**config.mk**
```make
export PLATFORM = asap7
export DESIGN_NAME = i2s_dac_sequencer
export DESIGN_NICKNAME = d
export VERILOG_FILES = /design/src/rtl/i2s_pkg.sv /design/src/rtl/i2s_clk_gen.sv /design/src/rtl/i2s_dac_sequencer.sv
export SDC_FILE = /design/constraint.sdc
export NUM_CORES = 1
export LEC_CHECK = 0
export BUFFER_PORTS_ARGS = -buffer_cell BUFx2_ASAP7_75t_R
export CAP_MARGIN = 20
export CORE_MARGIN = 0.75
export CORE_UTILIZATION = 50
export CORNER = WC
export DETAILED_ROUTE_END_ITERATION = 7
export GPL_TIMING_DRIVEN = 0
export PLACE_DENSITY = 0.71
export SLEW_MARGIN = 20
export SYNTH_ARGS = -nofsm -noshare
export SYNTH_HDL_FRONTEND = slang
export SYNTH_HIERARCHICAL = 1
export SYNTH_MINIMUM_KEEP_SIZE = 0
export SYNTH_SLANG_ARGS = --single-unit
```
**constraint.sdc**
```tcl
# times in ps, capacitances in fF
create_clock -name sysclk -period 840 [get_ports sysclk]
set_input_delay 84 -clock sysclk [delete_from_list [all_inputs] [get_ports sysclk]]
set_output_delay 84 -clock sysclk [all_outputs]
set_load 1 [all_outputs]
```
**src/rtl/i2s_pkg.sv**
```systemverilog
// i2s_pkg: I2S frame geometry constants and the sequencer state type shared by the DAC sequencer files
package i2s_pkg;
  localparam int I2S_SLOT_BITS = 16;
  localparam int I2S_FRAME_BITS = 32;
  localparam int I2S_SAMPLE_W = 16;
  typedef enum logic [1:0] {IDLE, LOAD, SHIFT} state_t;
endpackage

```
**src/rtl/i2s_clk_gen.sv**
```systemverilog
// i2s_clk_gen: free-running mclk divider plus run-gated sclk divider (sysclk/reset/run in; mclk, sclk, one-cycle sclk_fall strobe out)
module i2s_clk_gen #(
  parameter int SCLK_HALF = 7,
  parameter int MCLK_HALF = 1
) (
  input  logic sysclk,
  input  logic reset,
  input  logic run,
  output logic mclk,
  output logic sclk,
  output logic sclk_fall
);
  logic [3:0] mcnt;
  logic [7:0] scnt;
  logic mwrap, swrap;
  always_comb begin
    mwrap = mcnt == 4'(MCLK_HALF - 1);
    swrap = scnt == 8'(SCLK_HALF - 1);
    sclk_fall = run && sclk && swrap;
  end
  always_ff @(posedge sysclk or posedge reset) begin
    if (reset) begin
      mcnt <= '0;
      mclk <= 1'b0;
      scnt <= '0;
      sclk <= 1'b0;
    end else begin
      mcnt <= mwrap ? '0 : mcnt + 4'd1;
      mclk <= mclk ^ mwrap;
      scnt <= run && !swrap ? scnt + 8'd1 : '0;
      sclk <= run && (sclk ^ swrap);
    end
  end
endmodule

```
**src/rtl/i2s_dac_sequencer.sv**
```systemverilog
// i2s_dac_sequencer: I2S DAC sequencer (sysclk/reset, enable, sample_l/sample_r/sample_valid in; sample_ready/underrun handshake, mclk/sclk/lrclk/sdin pins, busy out)
module i2s_dac_sequencer
  import i2s_pkg::*;
#(
  parameter int SCLK_HALF = 7,
  parameter int MCLK_HALF = 1
) (
  input  logic                    sysclk,
  input  logic                    reset,
  input  logic                    enable,
  input  logic [I2S_SAMPLE_W-1:0] sample_l,
  input  logic [I2S_SAMPLE_W-1:0] sample_r,
  input  logic                    sample_valid,
  output logic                    sample_ready,
  output logic                    underrun,
  output logic                    mclk,
  output logic                    sclk,
  output logic                    lrclk,
  output logic                    sdin,
  output logic                    busy
);
  state_t state, state_n;
  logic [4:0] k;
  logic [I2S_FRAME_BITS-1:0] shreg;
  logic [I2S_SAMPLE_W-1:0] hold_l, hold_r;
  logic fall, wrap, last;
  i2s_clk_gen #(
    .SCLK_HALF(SCLK_HALF),
    .MCLK_HALF(MCLK_HALF)
  ) u_clk (
    .sysclk(sysclk),
    .reset(reset),
    .run(busy),
    .mclk(mclk),
    .sclk(sclk),
    .sclk_fall(fall)
  );
  // last marks the extra slot after a stop that carries the final R[0] before going idle
  always_comb begin
    busy = state != IDLE;
    wrap = fall && k == 5'(I2S_FRAME_BITS - 1);
    sample_ready = state == LOAD || (state == SHIFT && wrap && enable && !last);
    underrun = sample_ready && !sample_valid;
    lrclk = k >= 5'(I2S_SLOT_BITS);
    state_n = state == IDLE ? (enable ? LOAD : IDLE) :
              state == LOAD ? SHIFT :
              fall && last ? IDLE : SHIFT;
  end
  always_ff @(posedge sysclk or posedge reset) begin
    if (reset) state <= IDLE;
    else state <= state_n;
  end
  // the shifter's top bit is always the next sdin value, so a boundary reload still emits the old R[0]
  always_ff @(posedge sysclk or posedge reset) begin
    if (reset) begin
      k <= '0;
      shreg <= '0;
      hold_l <= '0;
      hold_r <= '0;
      sdin <= 1'b0;
      last <= 1'b0;
    end else begin
      if (sample_ready && sample_valid) begin
        hold_l <= sample_l;
        hold_r <= sample_r;
      end
      if (sample_ready)
        shreg <= sample_valid ? {sample_l, sample_r} : {hold_l, hold_r};
      else if (fall)
        shreg <= shreg << 1;
      if (fall) begin
        k <= last ? '0 : k + 5'd1;
        sdin <= !last && shreg[I2S_FRAME_BITS-1];
        last <= !last && wrap && !enable;
      end
    end
  end
endmodule
```
**asap7_excerpts/config.mk**
```make
# From asap7/config.mk (excerpt)
# The design's config.mk overrides what is set with ?=.
export DONT_USE_CELLS          = *x1p*_ASAP7* *xp*_ASAP7*
export DONT_USE_CELLS          += SDF* ICG*
export IO_PLACER_H             ?= M4
export IO_PLACER_V             ?= M5
export PLACE_DENSITY ?= 0.60
export MIN_ROUTING_LAYER       ?= M2
export MIN_CLK_ROUTING_LAYER   ?= M4
export MAX_ROUTING_LAYER       ?= M7
```
**asap7_excerpts/tech.lef**
```lef
# From asap7/lef/asap7_tech_1x_201209.lef (excerpt)
LAYER M2
  TYPE ROUTING ;
  DIRECTION HORIZONTAL ;
  WIDTH 0.018 ;
  PITCH 0.045 0.036 ;
END M2
LAYER M3
  TYPE ROUTING ;
  DIRECTION VERTICAL ;
  PITCH 0.036 ;
  WIDTH 0.018 ;
END M3
LAYER M4
  TYPE ROUTING ;
  DIRECTION HORIZONTAL ;
  PITCH 0.048 ;
  WIDTH 0.024 ;
END M4
LAYER M5
  TYPE ROUTING ;
  DIRECTION VERTICAL ;
  PITCH 0.048 ;
  WIDTH 0.024 ;
END M5
LAYER M6
  TYPE ROUTING ;
  DIRECTION HORIZONTAL ;
  PITCH 0.064 ;
  WIDTH 0.032 ;
END M6
LAYER M7
  TYPE ROUTING ;
  DIRECTION VERTICAL ;
  PITCH 0.064 ;
  WIDTH 0.032 ;
  TYPE ROUTING ;
  DIRECTION VERTICAL ;
END M7
# From asap7/lef/asap7sc7p5t_28_R_1x_220121a.lef (excerpt)
SITE asap7sc7p5t
  CLASS CORE ;
  SIZE 0.054 BY 0.270 ;
END asap7sc7p5t
```
**asap7_excerpts/setRC.tcl**
```tcl
# From asap7/setRC.tcl (excerpt)
# Resistance in kohm and capacitance in fF, per um of wire. Final timing uses extracted values instead.
set_layer_rc -layer M2 -resistance 4.62311E-02 -capacitance 1.84542E-01
set_layer_rc -layer M3 -resistance 3.63251E-02 -capacitance 1.53955E-01
set_layer_rc -layer M4 -resistance 2.03083E-02 -capacitance 1.89434E-01
set_layer_rc -layer M5 -resistance 1.93005E-02 -capacitance 1.71593E-01
set_layer_rc -layer M6 -resistance 1.18619E-02 -capacitance 1.76146E-01
set_layer_rc -layer M7 -resistance 1.25311E-02 -capacitance 1.47030E-01
set_wire_rc -signal -resistance 3.23151E-02 -capacitance 1.73323E-01
set_wire_rc -clock -resistance 5.13971E-02 -capacitance 1.44549E-01
```
**asap7_excerpts/cells.lib**
```liberty
/* An excerpt, not the whole library; the values are those that the flow read. Cells: for some kinds
   of gate, the type with the most instances after synthesis (run 1). It also covers part of the
   worst setup path after synthesis (run 1). Some of that path's arcs have their delay table, in
   full. All files have the units and conditions of the first. Everything else is left out. */
/* asap7/lib/NLDM/asap7sc7p5t_INVBUF_RVT_SS_nldm_220122.lib.gz */
library (asap7sc7p5t_INVBUF_RVT_SS_nldm_211120) {
  delay_model : table_lookup;
  capacitive_load_unit (1,ff);
  leakage_power_unit : "1pW";
  time_unit : "1ps";
  voltage_unit : "1V";
  nom_temperature : 100;
  nom_voltage : 0.63;
  operating_conditions (PVT_0P63V_100C) {
    process : 1;
    temperature : 100;
    voltage : 0.63;
  }
  lu_table_template (delay_template_7x7_x1) {
    variable_1 : input_net_transition;
    variable_2 : total_output_net_capacitance;
  }
  cell (BUFx2_ASAP7_75t_R) {
    area : 0.0729;
    pin (Y) {
      direction : output;
      function : "A";
      max_capacitance : 92.16;
      timing () {
        related_pin : "A";
        timing_sense : positive_unate;
        timing_type : combinational;
        cell_fall (delay_template_7x7_x1) {
          index_1 ("5, 10, 20, 40, 80, 160, 320");
          index_2 ("1.44, 2.88, 5.76, 11.52, 23.04, 46.08, 92.16");
          values ( \
            "27.6902, 32.3373, 40.2369, 54.6986, 82.7959, 138.678, 250.223", \
            "29.3422, 33.9744, 41.8852, 56.3616, 84.4575, 140.361, 251.908", \
            "32.9584, 37.607, 45.5072, 60.0092, 88.1342, 144.035, 255.588", \
            "39.9892, 44.6455, 52.5143, 66.8659, 94.9252, 150.788, 262.339", \
            "51.0861, 56.051, 64.2226, 78.8034, 106.827, 162.144, 273.686", \
            "65.5947, 71.0918, 79.6918, 94.6481, 122.853, 178.479, 288.892", \
            "84.2326, 90.3932, 99.7744, 115.247, 143.56, 199.475, 310.949" \
          );
        }
      }
    }
    pin (A) {
      direction : input;
      capacitance : 0.5065;
      rise_capacitance : 0.5065;
      fall_capacitance : 0.506375;
    }
  }
  cell (INVx1_ASAP7_75t_R) {
    area : 0.04374;
    leakage_power () {
      value : 707.158;
    }
    pin (Y) {
      direction : output;
      function : "!A";
      max_capacitance : 46.08;
      timing () {
        related_pin : "A";
        timing_sense : negative_unate;
        timing_type : combinational;
        cell_fall (delay_template_7x7_x1) {
          index_1 ("5, 10, 20, 40, 80, 160, 320");
          index_2 ("0.72, 1.44, 2.88, 5.76, 11.52, 23.04, 46.08");
          values ( \
            "8.10077, 11.6397, 18.61, 32.5206, 60.4052, 116.053, 227.272", \
            "10.0385, 13.475, 20.5114, 34.4091, 62.2385, 117.783, 229.035", \
            "13.3213, 17.2632, 24.2587, 38.2193, 66.037, 121.527, 232.688", \
            "17.9629, 23.5335, 31.9242, 45.8725, 73.6283, 129.002, 240.03", \
            "24.2246, 32.2549, 44.0278, 61.344, 89.3587, 144.255, 254.776", \
            "32.7812, 43.8698, 60.0924, 84.6722, 119.795, 176.055, 286.655", \
            "43.8774, 59.4999, 82.2933, 116.631, 166.354, 236.966, 349.355" \
          );
        }
      }
    }
    pin (A) {
      direction : input;
      capacitance : 0.578766;
      rise_capacitance : 0.578766;
      fall_capacitance : 0.578112;
    }
  }
}
/* asap7/lib/NLDM/asap7sc7p5t_SEQ_RVT_SS_nldm_220123.lib */
library (asap7sc7p5t_SEQ_RVT_SS_nldm_220123) {
  lu_table_template (delay_template_7x7) {
    variable_1 : input_net_transition;
    variable_2 : total_output_net_capacitance;
  }
  cell (DFFASRHQNx1_ASAP7_75t_R) {
    area : 0.37908;
    leakage_power () {
      value : 4004.39;
    }
    pin (QN) {
      direction : output;
      function : "IQN";
      max_capacitance : 46.08;
      timing () {
        related_pin : "CLK";
        timing_sense : non_unate;
        timing_type : rising_edge;
        cell_fall (delay_template_7x7) {
          index_1 ("5, 10, 20, 40, 80, 160, 320");
          index_2 ("0.72, 1.44, 2.88, 5.76, 11.52, 23.04, 46.08");
          values ( \
            "80.3453, 89.6984, 103.894, 124.444, 157.11, 215.258, 327.35", \
            "82.1774, 91.5516, 105.75, 126.286, 158.988, 217.08, 329.112", \
            "85.879, 95.2297, 109.433, 129.978, 162.66, 220.817, 332.963", \
            "92.7843, 102.134, 116.347, 136.878, 169.595, 227.733, 339.94", \
            "103.8, 113.186, 127.4, 147.952, 180.674, 238.76, 350.848", \
            "119.48, 128.851, 143.06, 163.615, 196.357, 254.443, 366.515", \
            "141.763, 151.05, 165.217, 185.76, 218.484, 276.574, 388.898" \
          );
        }
      }
    }
    pin (CLK) {
      direction : input;
      capacitance : 0.433982;
      rise_capacitance : 0.433982;
      fall_capacitance : 0.433396;
    }
    pin (D) {
      direction : input;
      capacitance : 0.527811;
      rise_capacitance : 0.527811;
      fall_capacitance : 0.521693;
    }
    pin (RESETN) {
      direction : input;
      capacitance : 0.704025;
      rise_capacitance : 0.704025;
      fall_capacitance : 0.701066;
    }
    pin (SETN) {
      direction : input;
      capacitance : 1.02641;
      rise_capacitance : 1.02641;
      fall_capacitance : 1.0259;
    }
    ff (IQN,IQNN) {
      clear : "!SETN";
      clocked_on : "CLK";
      next_state : "!D";
      preset : "!RESETN";
    }
  }
}
/* asap7/lib/NLDM/asap7sc7p5t_SIMPLE_RVT_SS_nldm_211120.lib.gz */
library (asap7sc7p5t_SIMPLE_RVT_SS_nldm_211120) {
  cell (NAND2x1_ASAP7_75t_R) {
    area : 0.08748;
    leakage_power () {
      value : 1019.9;
    }
    pin (Y) {
      direction : output;
      function : "(!A) + (!B)";
      max_capacitance : 46.08;
    }
    pin (A) {
      direction : input;
      capacitance : 0.924899;
      rise_capacitance : 0.924899;
      fall_capacitance : 0.89242;
    }
    pin (B) {
      direction : input;
      capacitance : 0.924444;
      rise_capacitance : 0.924352;
      fall_capacitance : 0.924444;
    }
  }
}
```
; ---- Word level (Yosys, flattened, before mapping)
; Cells that the tools add are included.
[totals]
regBits = 87
[op_classes]
magnitude_cmp = 1
muxes = 10
n_bitwise = 2
n_reduce_logical = 23
eq_ne = 4
addsub = 3
[op_table]
columns = op, n
row1 = 2-to-1 mux 32 bit, 3
row2 = logical AND 1 bit, 14
row3 = "adder 8 x 1 -> 8 bit, second input constant", 1
row4 = "== test 8 x 3 -> 1 bit, second input constant", 1
row5 = 2-to-1 mux 8 bit, 1
row6 = 2-to-1 mux 2 bit, 3
row7 = "adder 5 x 1 -> 5 bit, second input constant", 1
row8 = "== test 5 bit, second input constant", 1
row9 = ">= comparator 5 bit, second input constant", 1
row10 = 2-to-1 mux 5 bit, 1
row11 = "adder 4 x 1 -> 4 bit, second input constant", 1
row12 = logical NOT 1 bit, 4
row13 = logical NOT 4 bit, 1
row14 = 2-to-1 mux 4 bit, 1
row15 = nonzero test 2 bit, 2
row16 = "== test 2 x 1 -> 1 bit, second input constant", 1
row17 = "== test 2 bit, second input constant", 1
row18 = logical NOT 2 bit, 1
row19 = bitwise XOR 1 bit, 2
row20 = logical OR 1 bit, 1
row21 = 2-to-1 mux 1 bit, 1

; ---- Longest topological paths before layout
; Gate-level depths: netlist (run 1).
[depth]
word_depth = 9
depth_mapped = 11
mapped_depth_nobuf = 7

; ---- By module
; Netlist (run 1), hierarchy kept.
[by_module_without_submodules]
columns = mod, area_per_inst_um2, cells_each, instances
row1 = i2s_dac_sequencer, 69.474, 501, 1
row2 = i2s_clk_gen, 10.745, 66, 1

; ---- Worst setup path after synthesis (run 1)
; Ideal clock, no wire load.
[synth_timing]
kind = reg2out
from = register state[1]
to = output port underrun
path_slack_ps = 209.5
stages_incl_launch_ff = 11
arrival_ps = 546.5
required_time_ps = 756.0
path_cell_list = DFFASRHQNx1 BUFx5 BUFx2 NAND2x1 AND5x1 INVx1 OR4x2 OA21x2 INVx5 BUFx6f AND2x2
[synth_between]
elab_chain_cells = 9
elab_cells_between_ends = 11
classes_between = 2 x eq/ne / 9 x reduce/logical
[synth_lines]
columns = element, line_no
row1 = "start, declared", i2s_dac_sequencer.sv:22  ; state_t state, state_n;
row2 = "start signal, assigned", i2s_dac_sequencer.sv:51  ; else state <= state_n;
row3 = nonzero test 2 bit, i2s_dac_sequencer.sv:40  ; busy = state != IDLE;
row4 = named net busy, i2s_dac_sequencer.sv:20  ; output logic busy
row5 = logical AND 1 bit (2 in series), i2s_clk_gen.sv:19  ; sclk_fall = run && sclk && swrap;
row6 = named net fall, i2s_dac_sequencer.sv:26  ; logic fall, wrap, last;
row7 = logical AND 1 bit, i2s_dac_sequencer.sv:41  ; wrap = fall && k == 5'(I2S_FRAME_BITS - 1);
row8 = logical AND 1 bit (3 in series), i2s_dac_sequencer.sv:42  ; sample_ready = state == LOAD || (state == SHIFT && wrap && enable && !last);
row9 = logical OR 1 bit, i2s_dac_sequencer.sv:42
row10 = named net sample_ready, i2s_dac_sequencer.sv:14  ; output logic sample_ready,
row11 = logical AND 1 bit, i2s_dac_sequencer.sv:43  ; underrun = sample_ready && !sample_valid;
row12 = "end, declared", i2s_dac_sequencer.sv:15  ; output logic underrun,
; The timed path passes the listed nets, and every way through them passes these cells.

; ---- Worst setup path in the final report (run 1)
[layout_timing]
from = register state[1]
to = output port underrun
[layout_between]
elab_chain_cells = 9
elab_cells_between_ends = 11
classes_between = 2 x eq/ne / 9 x reduce/logical
[layout_lines]
columns = element, line_no
row1 = nonzero test 2 bit, i2s_dac_sequencer.sv:40
row2 = logical AND 1 bit (2 in series), i2s_clk_gen.sv:19
row3 = named net fall, i2s_dac_sequencer.sv:26
row4 = logical AND 1 bit, i2s_dac_sequencer.sv:41
row5 = logical AND 1 bit (3 in series), i2s_dac_sequencer.sv:42
row6 = logical OR 1 bit, i2s_dac_sequencer.sv:42
row7 = logical AND 1 bit, i2s_dac_sequencer.sv:43
; The timed path passes the listed nets, and every way through them passes these cells.

; ---- The excerpt's cells in the synthesized netlist (run 1)
[synth_cells_by_type]
columns = cell, n, area_um2
row1 = DFFASRHQNx1, 87, 32.980
row2 = NAND2x1, 70, 6.124
row3 = INVx1, 66, 2.887
row4 = BUFx2, 56, 4.082
row5 = other types (32), 288, 34.146
row6 = total, 567, 80.219

; ---- Cell delays on the worst setup path before layout (run 1)
; Ideal clock, no wire load.
[synth_path_start]
kind = reg2out
launch_clock_arrival_ps = 0.0
[synth_path_arcs]
columns = cell, arc, edges, input_transition_ps, fanout, output_load_fF, arc_delay_ps
row1 = DFFASRHQNx1, CLK to QN, rise to fall, 0.0, 2, 1.14, 83.9
row2 = BUFx5, A to Y, fall to fall, 40.7, 10, 5.18, 49.8
row3 = BUFx2, A to Y, fall to fall, 22.2, 10, 5.05, 44.3
row4 = NAND2x1, A to Y, fall to rise, 32.2, 6, 3.38, 42.3
row5 = AND5x1, B to Y, rise to rise, 62.8, 4, 2.54, 79.0
row6 = INVx1, A to Y, rise to fall, 51.0, 5, 3.82, 40.1
row7 = OR4x2, B to Y, fall to fall, 47.5, 2, 1.02, 73.4
row8 = OA21x2, A2 to Y, fall to fall, 25.6, 5, 4.67, 52.6
row9 = INVx5, A to Y, fall to rise, 33.6, 8, 4.47, 19.4
row10 = BUFx6f, A to Y, rise to rise, 22.4, 10, 5.65, 30.5
row11 = AND2x2, B to Y, rise to rise, 19.7, 1, 1.00, 31.0
[synth_path_end]
arrival_ps = 546.5
required_time_ps = 756.0
path_slack_ps = 209.5

==> flow_metrics.py, run 1 <==
metrics = {
    "power_and_ir_drop": {
        "switching_share": 0.335,
        "switchingPower_uw": 108,
        "p_int_uw": 214,
        "p_leak_nw": 1070,
        "power_density_mw_per_mm2": 3500,
        "ir_drop_mv": 1.16,
        "pwr-share-seq": 0.391,
        "comb_power_share": 0.429,
        "p_clk_frac": 0.180,
    },
    "setup_path": {
        "worstPathArrival_ps": 712,
        "path_common_cell": "BUFx2",
        "slowest_stage": "DFFASRHQNx1",
        "start_kind": "flop",
        "crit_type": "reg2out",
        "crit_start": "state[1]",
        "cp_max_fo": 10,
        "critPathBufInv": 6,
        "cp_cell_sequence": "BUFx5 > BUFx2 > NAND2x1 > AND5x2 > INVx2 > OR4x2 > OA21x2 > INVx5 > BUFx6f > AND2x2 > BUFx2",
        "cp-end-kind": "output pin",
        "timing.rr.start": "state[1]",
        "required_ps": 756,
        "critPathMaxStageDelay_ps": 102,
        "crit_family": "simple AND/OR/NAND/NOR gates",
    },
    "route": {
        "ant_nets": 0,
        "vias_per_cell": 7.07,
        "drc": 0,
        "wl_um": 1620,
        "first_iter_violations": 201,
        "route.m4.wl_um": 149,
        "wl_m2_um": 613,
        "wire_per_inst_um": 2.01,
        "wl_m3_um": 815,
        "drtPass1Iterations": 4,
        "dr_total_vias": 5688,
    },
    "hold_path": {
        "hold_class": "in2reg",
        "min_from": "enable",
    },
    "placement": {
        "post_dp_cell_area_um2": 90.4,
        "gp_congestion": 0.562,
        "portBuffers": 42,
        "dp_hpwl_um": 1140,
        "dp_cells": 788,
    },
    "sta": {
        "rsz0062_at_grt": "false",
        "tns_ps": 0,
        "min_period_ps": 796,
        "max_freq_mhz": 1260,
        "fin_crit_sh": 0.948,
        "slew_headroom": 0.426,
        "hold_viol": 0,
        "tightest_slew_ps": 184,
        "setup_viol": 0,
        "drv_slew": 0,
        "skew_ps": 6.54,
    },
    "layout": {
        "nets": 744,
        "final_area_um2": 92.3,
        "drive_above_1_share": 0.401,
        "fin_util": 0.588,
        "area_growth_pct": 15.1,
        "fin_cells": 805,
        "antenna_cells": 0,
    },
    "cts": {
        "clock-sinks": 87,
        "cts.path.max_buffers": 2,
        "clkTransAtPathRegs_ps": 41,
        "cts_root_buffer": "BUFx4",
        "cts_buffers": 9,
        "h-tree-depth": 3,
        "cts_tree": "done",
        "clk_latency_ps": 96,
    },
    "floorplanning": {
        "die_h_um": 14.2,
        "core_um2": 157,
        "io_pins": 43,
        "dieArea_um2": 201,
        "rows": 46,
        "initial_core_util": 0.511,
        "die_w_um": 14.2,
    },
    "logic_synthesis": {
        "async_flop_share": 1.00,
        "synth_seq_cells": 87,
        "syn_inst": 567,
        "yosysSeqAreaShare": 0.411,
        "yosysWarnings": 33,
        "syn-cell-area_um2": 80.2,
        "postSynthAreaPerCell_um2": 0.141,
        "synthFlopType": "DFFASRHQNx1",
        "synth_cell_types": 36,
    },
    "global_routing": {
        "track_usage": 0.104,
        "grt_pass1_vias": 5341,
        "grt_pass1_wl_um": 2590,
        "grt-ovfl-total": 0,
        "grt_max_degree": 29,
    },
    "outcome": {
        "outcome": "completed",
    },
    "job": {
        "drv_cap": 0,
    },
}
-- sequential cells by signal, summed over array words and instances, names as in the netlist --
signal and cells:
k 5, hold_r 16, u_clk/scnt 8, u_clk/mcnt 4
sdin 1, hold_l 16, u_clk/sclk 1, last 1
shreg 32, u_clk/mclk 1, state 2
-- worst paths after layout --
path | end | slack, ps | cells past startpoint
max | underrun | 44 | 11
min | state[0] | 12 | 2
max reg2reg | shreg[13] | 176 | 11
min reg2reg | sdin | 100 | 2
max in group asynchronous | hold_l[5] | 664 | 5
min in group asynchronous | hold_r[1] | 32 | 3
-- cells in the mapped netlist (2+ instances only) --
cell type / count / area [um2]
BUFx8: 2 / 0.350
OR2x2: 16 / 1.40
BUFx5: 6 / 0.700
XOR2x2: 2 / 0.321
AO31x2: 2 / 0.467
XNOR2x1: 2 / 0.350
OA21x2: 4 / 0.408
NOR2x1: 13 / 1.14
AO21x1: 9 / 0.787
INVx1: 66 / 2.89
NAND2x1: 70 / 6.12
AND3x1: 8 / 0.700
OA211x2: 61 / 7.12
OAI21x1: 4 / 0.467
OR2x4: 16 / 1.87
AOI21x1: 5 / 0.583
BUFx3: 2 / 0.175
BUFx2: 56 / 4.08
OR3x1: 6 / 0.525
DFFASRHQNx1: 87 / 33.0
AND4x1: 4 / 0.408
XNOR2x2: 3 / 0.481
OR5x1: 2 / 0.233
BUFx4f: 2 / 0.233
AND2x2: 11 / 0.962
OR4x1: 2 / 0.204
AO32x1: 30 / 3.50
TIEHIx1: 2 / 0.0875
AO221x1: 31 / 4.52
BUFx6f: 36 / 5.25
AO22x1: 2 / 0.262
-- stage by stage --
stage | hold WS, ps | power [mW] | worst slack [ps]
2_1_floorplan | 86.8 | 0.248 | 210
3_3_place_gp | 102 | 0.263 | 129
3_5_place_dp | 101 | 0.266 | 127
4_1_cts | 4.46 | 0.323 | 13.4
5_1_grt | 5.40 | 0.335 | 17.8
6_report | 11.7 | 0.323 | 43.8
-- logic make-up (layout without fill, tap and decap cells) --
| logic type | Yosys count | count (layout) | share of synthesized area |
|---|---|---|---|
| buf+inv | 171 | 232 | 0.172 |
| other cells | 2 | 87 | 0.00109 |
| compound gates | 149 | 149 | 0.228 |
| xor+xnor | 7 | 7 | 0.0144 |
| flops | 87 | 87 | 0.411 |
| simple gates | 151 | 151 | 0.173 |
-- layout by cell type (no fill, tap or decap), drive strengths merged, types with 6 or more instances in the layout --
| master | count |
|---|---|
| AND3 | 8 |
| AO32 | 30 |
| OR2 | 32 |
| NAND2 | 70 |
| OA211 | 61 |
| TIEHI | 87 |
| BUF | 161 |
| AO21 | 9 |
| OR3 | 6 |
| NOR2 | 13 |
| INV | 71 |
| AND2 | 11 |
| DFFASRHQN | 87 |
| AO221 | 31 |
-- repair_timing --
item / CTS / global route
hold buffers: 0 / 1
setup buffers: 0 / 0
setup endpoints to repair: 0 / 1
gates resized for setup: 0 / 2
hold endpoints to repair: 0 / 1
-- area by class of cell --
cell class,instances,area [um2]
Tie cell,87,3.81
Inverter,67,3.05
Clock buffer,12,1.37
Multi-Input combinational cell,307,33.5
Tap cell,92,2.68
Fill cell,827,64.6
Clock inverter,4,0.335
Timing Repair Buffer,45,3.78
Buffer,104,10.8
Sequential cell,87,33.0
-- routing by layer --
layer | up-vias | GRT usage | part of all wire
M2 | 3204 | 0.245 | 0.38
M5 | 0 | 0.0288 | 0.024
M3 | 344 | 0.213 | 0.50
M1 | 2099 | - | -
M4 | 41 | 0.0188 | 0.092
M6 | 0 | 0 | 0
M7 | - | 0 | 0
-- power by group through the flow --
stage          clock network [mW]  logic (mW)  registers [mW]
2_1_floorplan                   0       0.121           0.127
3_5_place_dp                    0       0.137           0.129
6_report                   0.0583       0.139           0.126
3_3_place_gp                    0       0.135           0.129
4_1_cts                    0.0592       0.138           0.126
5_1_grt                    0.0620       0.145           0.128
Power figures use the tool's default switching activity.
==> inputs of run 2 (changes only) <==
Settings changed: PLACE_DENSITY 0.71 to 0.74.
Clock period 840 ps to 680 ps, I/O delays scaled along.
==> run 2 against run 1 <==
Effect of this change:
- clock power increased by 53%
- first-iteration DRC count decreased by 41%
- total power up 31%
- critical path depth fell by 2
- worst setup slack lost 25 ps
- final area is 2.1% higher
- non-clock buffer count increased by 15
- routed wire length is 3.3% higher
- sequential power increased by 21%
- flip-flop and latch count did not move
- cell count up 1.9%
- largest cell class unchanged
- largest power group unchanged
==> flow_metrics.py, run 2 (synthesized netlist as in run 1, its figures left out) <==
metrics = {
    "outcome": {
        "outcome": "completed",
    },
    "cts": {
        "clk_latency_ps": 96,
        "h-tree-depth": 3,
        "clkTransAtPathRegs_ps": 41,
        "clock-sinks": 87,
        "cts_buffers": 9,
        "cts_root_buffer": "BUFx4",
        "cts_tree": "done",
        "cts.path.max_buffers": 2,
    },
    "sta": {
        "min_period_ps": 662,
        "slew_headroom": 0.455,
        "skew_ps": 7.41,
        "tns_ps": 0,
        "hold_viol": 0,
        "hold_ws_ps": 12.0,
        "tightest_slew_ps": 175,
        "rsz0062_at_grt": "false",
        "drv_slew": 0,
        "setup_viol": 0,
        "fin_crit_sh": 0.973,
        "max_freq_mhz": 1510,
    },
    "power_and_ir_drop": {
        "ir_drop_mv": 1.48,
        "total_power_uw": 423,
        "p_leak_nw": 1100,
        "power_density_mw_per_mm2": 4490,
    },
    "route": {
        "first_iter_violations": 119,
        "drtPass1Iterations": 4,
        "drc": 0,
        "wire_per_inst_um": 2.04,
        "wl_um": 1670,
        "dr_total_vias": 5816,
        "ant_nets": 0,
        "vias_per_cell": 7.09,
    },
    "setup_path": {
        "slowest_stage": "DFFASRHQNx1",
        "worstPathArrival_ps": 594,
        "cp-end-kind": "output pin",
        "start_kind": "flop",
        "crit_type": "reg2out",
        "rr_worst_depth": 8,
        "cp_max_fo": 10,
        "reg2reg_setup_slack_ps": 122,
        "crit-reg2reg-capture": "shreg[2]",
        "critPathMaxStageDelay_ps": 100,
        "timing.rr.start": "u_clk/scnt[5]",
        "cp_cell_sequence": "AND4x2 > AND5x2 > INVx3 > OR4x2 > OA21x2 > INVx5 > BUFx6f > AND2x2 > BUFx2",
        "required_ps": 612,
    },
    "layout": {
        "fill_cells": 792,
        "largest_reg_flops": 32,
        "fin_cells": 820,
        "antenna_cells": 0,
        "final_common_cell": "BUFx2",
        "drive_above_1_share": 0.416,
        "nets": 759,
        "final_area_um2": 94.3,
        "biggestRegsByFlops": "shreg: 32 flops, hold_l: 16 flops, hold_r: 16 flops",
        "area_growth_pct": 17.5,
        "layout_common_cells": "BUFx2, DFFASRHQNx1, TIEHIx1, NAND2x1, INVx1",
        "regArea_um2": 33.0,
        "multiInputGateArea_um2": 33.6,
        "regMostFlops": "shreg",
    },
    "floorplanning": {
        "io_pins": 43,
        "die_w_um": 14.2,
        "dieArea_um2": 201,
        "rows": 46,
        "die_h_um": 14.2,
        "initial_core_util": 0.511,
        "core_um2": 157,
    },
    "placement": {
        "post_dp_cell_area_um2": 90.4,
        "gp_congestion": 0.561,
        "dp_cells": 788,
        "portBuffers": 42,
        "dp_hpwl_um": 1140,
    },
    "global_routing": {
        "grt-busiest-layer": "M2",
        "m4_usage": 0.0182,
        "grt_pass1_vias": 5438,
        "grt_max_degree": 31,
        "grt_pass1_wl_um": 2640,
        "m3_usage": 0.222,
        "use_m2": 0.245,
        "track_usage": 0.105,
        "grt-ovfl-total": 0,
    },
    "job": {
        "drv_cap": 0,
    },
    "hold_path": {
        "hold_class": "in2async",
    },
}
run 2: how the worst max path moves through the flow:
stage | start | to | slack (ps)
final | u_clk/scnt[5] | underrun | 18
after global routing | u_clk/scnt[5] | underrun | 2
after CTS | u_clk/scnt[0] | underrun | 0.01
after detailed placement | state[1] | underrun | -21
after global placement | state[1] | underrun | -12
after floorplan | state[1] | shreg[10] | 62
run 2: what timing repair did:
action / CTS / global route
endpoints found under the hold margin: 16 / 0
gates resized for setup: 6 / 0
pin swaps: 1 / 3
setup buffers: 9 / 6
hold buffers: 2 / 0
setup endpoints to repair: 27 / 1
run 2: area by class of cell:
cell class	instances	share of cell area
multi-input combinational	307	0.357
sequential	87	0.350
buffer	103	0.114
timing repair buffer	61	0.0524
tie	87	0.0404
inverter	67	0.0325
tap	92	0.0285
clock buffer	15	0.0224
clock inverter	1	0.00340
run 2: where the power goes:
group | switching, mW | leakage [nW] | internal [mW]
Clock | 0.0415 | 41.3 | 0.0474
Sequential | 0.0183 | 187 | 0.135
Combinational | 0.0771 | 874 | 0.103
run 2: stage by stage:
step | utilization | setup WS, ps
2_1_floorplan | - | 61.9
3_3_place_gp | 0.571 | -12.0
3_5_place_dp | 0.576 | -20.5
4_1_cts | 0.598 | 0.00994
5_1_grt | 0.601 | 1.54
6_report | 0.601 | 18.5
run 2: critical path: cells and delay by family, from the launching register on:
kind,cells,cell delay (ps)
AO/OA/AOI/OAI,1,51
buffers and inverters,4,104
flip-flops,1,100
AND/OR/NAND/NOR,4,237
run 2: metal layers:
layer  vias up  part of all wire  wire [um]
M5           0             0.028         46
M2        3244              0.37        619
M1        2129                 -          -
M4          49             0.095        159
M6           0                 0          0
M3         394              0.51        846
M7           -                 0          0
==> inputs of run 3 (changes only) <==
Settings changed: PLACE_DENSITY 0.74 to 0.71.
Clock period 680 ps to 690 ps, I/O delays scaled along.
==> run 3 against run 2 <==
Effect of this change:
- utilization is 0.60 points lower
- highest routed layer unchanged
- sequential power hardly changed
- combinational power is 3% lower
- register-to-register slack better by 8 ps
- final area is 1.0% lower
- clock-buffer cell count is 3 lower
- critical path type unchanged
- critical path depth is 1 higher
- critical endpoint unchanged
==> flow_metrics.py, run 3 (synthesized netlist as in run 1, its figures left out) <==
metrics = {
    "outcome": {
        "outcome": "completed",
    },
    "floorplanning": {
        "io_pins": 43,
        "die_w_um": 14.2,
        "rows": 46,
        "dieArea_um2": 201,
        "die_h_um": 14.2,
        "core_um2": 157,
        "initial_core_util": 0.511,
    },
    "layout": {
        "layout_common_cells": "BUFx2, DFFASRHQNx1, TIEHIx1, NAND2x1, INVx1",
        "drive_above_1_share": 0.414,
        "nets": 756,
        "regMostFlops": "shreg",
        "final_common_cell": "BUFx2",
        "fin_cells": 817,
        "biggestRegsByFlops": "shreg: 32 flops, hold_l: 16 flops, hold_r: 16 flops",
        "antenna_cells": 0,
        "largest_reg_flops": 32,
        "area_growth_pct": 16.3,
    },
    "placement": {
        "dp_cells": 788,
        "gp_congestion": 0.562,
        "portBuffers": 42,
        "post-place-ws_ps": -7.57,
        "dp_hpwl_um": 1140,
    },
    "sta": {
        "rsz0062_at_grt": "false",
        "skew_ps": 6.57,
        "max_freq_mhz": 1500,
        "min_period_ps": 668,
        "hold_viol": 0,
        "setup_viol": 0,
        "slew_headroom": 0.429,
        "hold_ws_ps": 17.5,
        "fin_ws_ps": 22.5,
        "tightest_slew_ps": 183,
        "fin_crit_sh": 0.967,
        "drv_slew": 0,
    },
    "setup_path": {
        "crit_type": "reg2out",
        "cp_max_fo": 10,
        "start_kind": "flop",
        "required_ps": 621,
        "crit-reg2reg-capture": "hold_r[13]",
        "worstPathArrival_ps": 599,
        "reg2reg_setup_slack_ps": 130,
        "timing.rr.start": "u_clk/scnt[0]",
        "rr_worst_depth": 10,
        "cp-end-kind": "output pin",
    },
    "power_and_ir_drop": {
        "ir_drop_mv": 1.41,
        "p_leak_nw": 1090,
        "power_density_mw_per_mm2": 4250,
        "total_power_uw": 397,
    },
    "job": {
        "drv_cap": 0,
    },
    "global_routing": {
        "grt_max_degree": 29,
        "grt-ovfl-total": 0,
        "track_usage": 0.105,
        "grt_pass1_wl_um": 2620,
        "grt_pass1_vias": 5401,
    },
    "route": {
        "wire_per_inst_um": 2.00,
        "wl_um": 1630,
        "drtPass1Iterations": 6,
        "dr_total_vias": 5743,
        "ant_nets": 0,
        "vias_per_cell": 7.03,
        "drc": 0,
        "first_iter_violations": 178,
    },
    "hold_path": {
        "hold_class": "in2async",
    },
    "cts": {
        "cts_buffers": 9,
        "h-tree-depth": 3,
        "cts.path.max_buffers": 2,
        "clk_latency_ps": 96,
        "cts_root_buffer": "BUFx4",
        "clkTransAtPathRegs_ps": 41,
        "clock-sinks": 87,
        "cts_tree": "done",
    },
}
## run 3: cell type report
| class | count | area [um2] |
|---|---|---|
| fillers | 825 | 63.6 |
| multi-input cells | 307 | 33.6 |
| flip-flops and latches | 87 | 33.0 |
| plain buffers | 103 | 10.7 |
| repair buffers | 58 | 4.72 |
| tie cells | 87 | 3.81 |
| inverters | 67 | 3.06 |
| well taps | 92 | 2.68 |
| clock buffers | 12 | 1.37 |
| clock inverters | 4 | 0.335 |
## run 3: worst max-delay path by stage
stage                              from   endpoint  slack [ps]  cells after the start
after global routing      u_clk/scnt[0]   underrun           2                     10
after floorplan                state[1]  shreg[10]          72                     11
final                     u_clk/scnt[0]   underrun          22                     10
after CTS                      state[0]   underrun           3                      9
after global placement         state[1]   underrun          -6                     11
after detailed placement       state[1]   underrun          -8                     11
## run 3: repair_timing
item	CTS	global route
pin swaps	0	2
endpoints found under the hold margin	25	0
endpoints found under the setup margin	10	1
hold buffers	2	0
gates resized for setup	4	2
setup buffers	7	5
## run 3: stage by stage
step / setup TNS [ps] / cell area [um2] / utilization
after detailed placement: -7.57 / 90.4 / 0.576
after CTS: 0 / 92.9 / 0.592
after floorplan: 0 / 83.9 / -
after global routing: 0 / 93.3 / 0.595
after global placement: -5.71 / 89.7 / 0.571
final: 0 / 93.3 / 0.595
## run 3: where the power goes
part           internal, mW  total (mW)  switching [mW]
sequential            0.133       0.151          0.0176
combinational        0.0997       0.175          0.0744
clock                0.0303      0.0712          0.0409
total                 0.263       0.397           0.133
## run 3: metal layers
| layer | share of wire | wire, um | track usage |
|---|---|---|---|
| M7 | 0 | 0 | 0 |
| M6 | 0 | 0 | 0 |
| M5 | 0.025 | 40 | 0.0288 |
| M4 | 0.093 | 152 | 0.0184 |
| M3 | 0.51 | 827 | 0.216 |
| M2 | 0.38 | 612 | 0.247 |
## run 3: worst max-delay path, stage by stage (launching register included)
cell,delay (ps)
DFFASRHQNx1,93
BUFx6f,36
AND2x2,40
AND5x2,71
INVx3,23
OR4x2,70
OA21x2,52
INVx5,22
BUFx6f,33
AND2x2,31
BUFx2,26
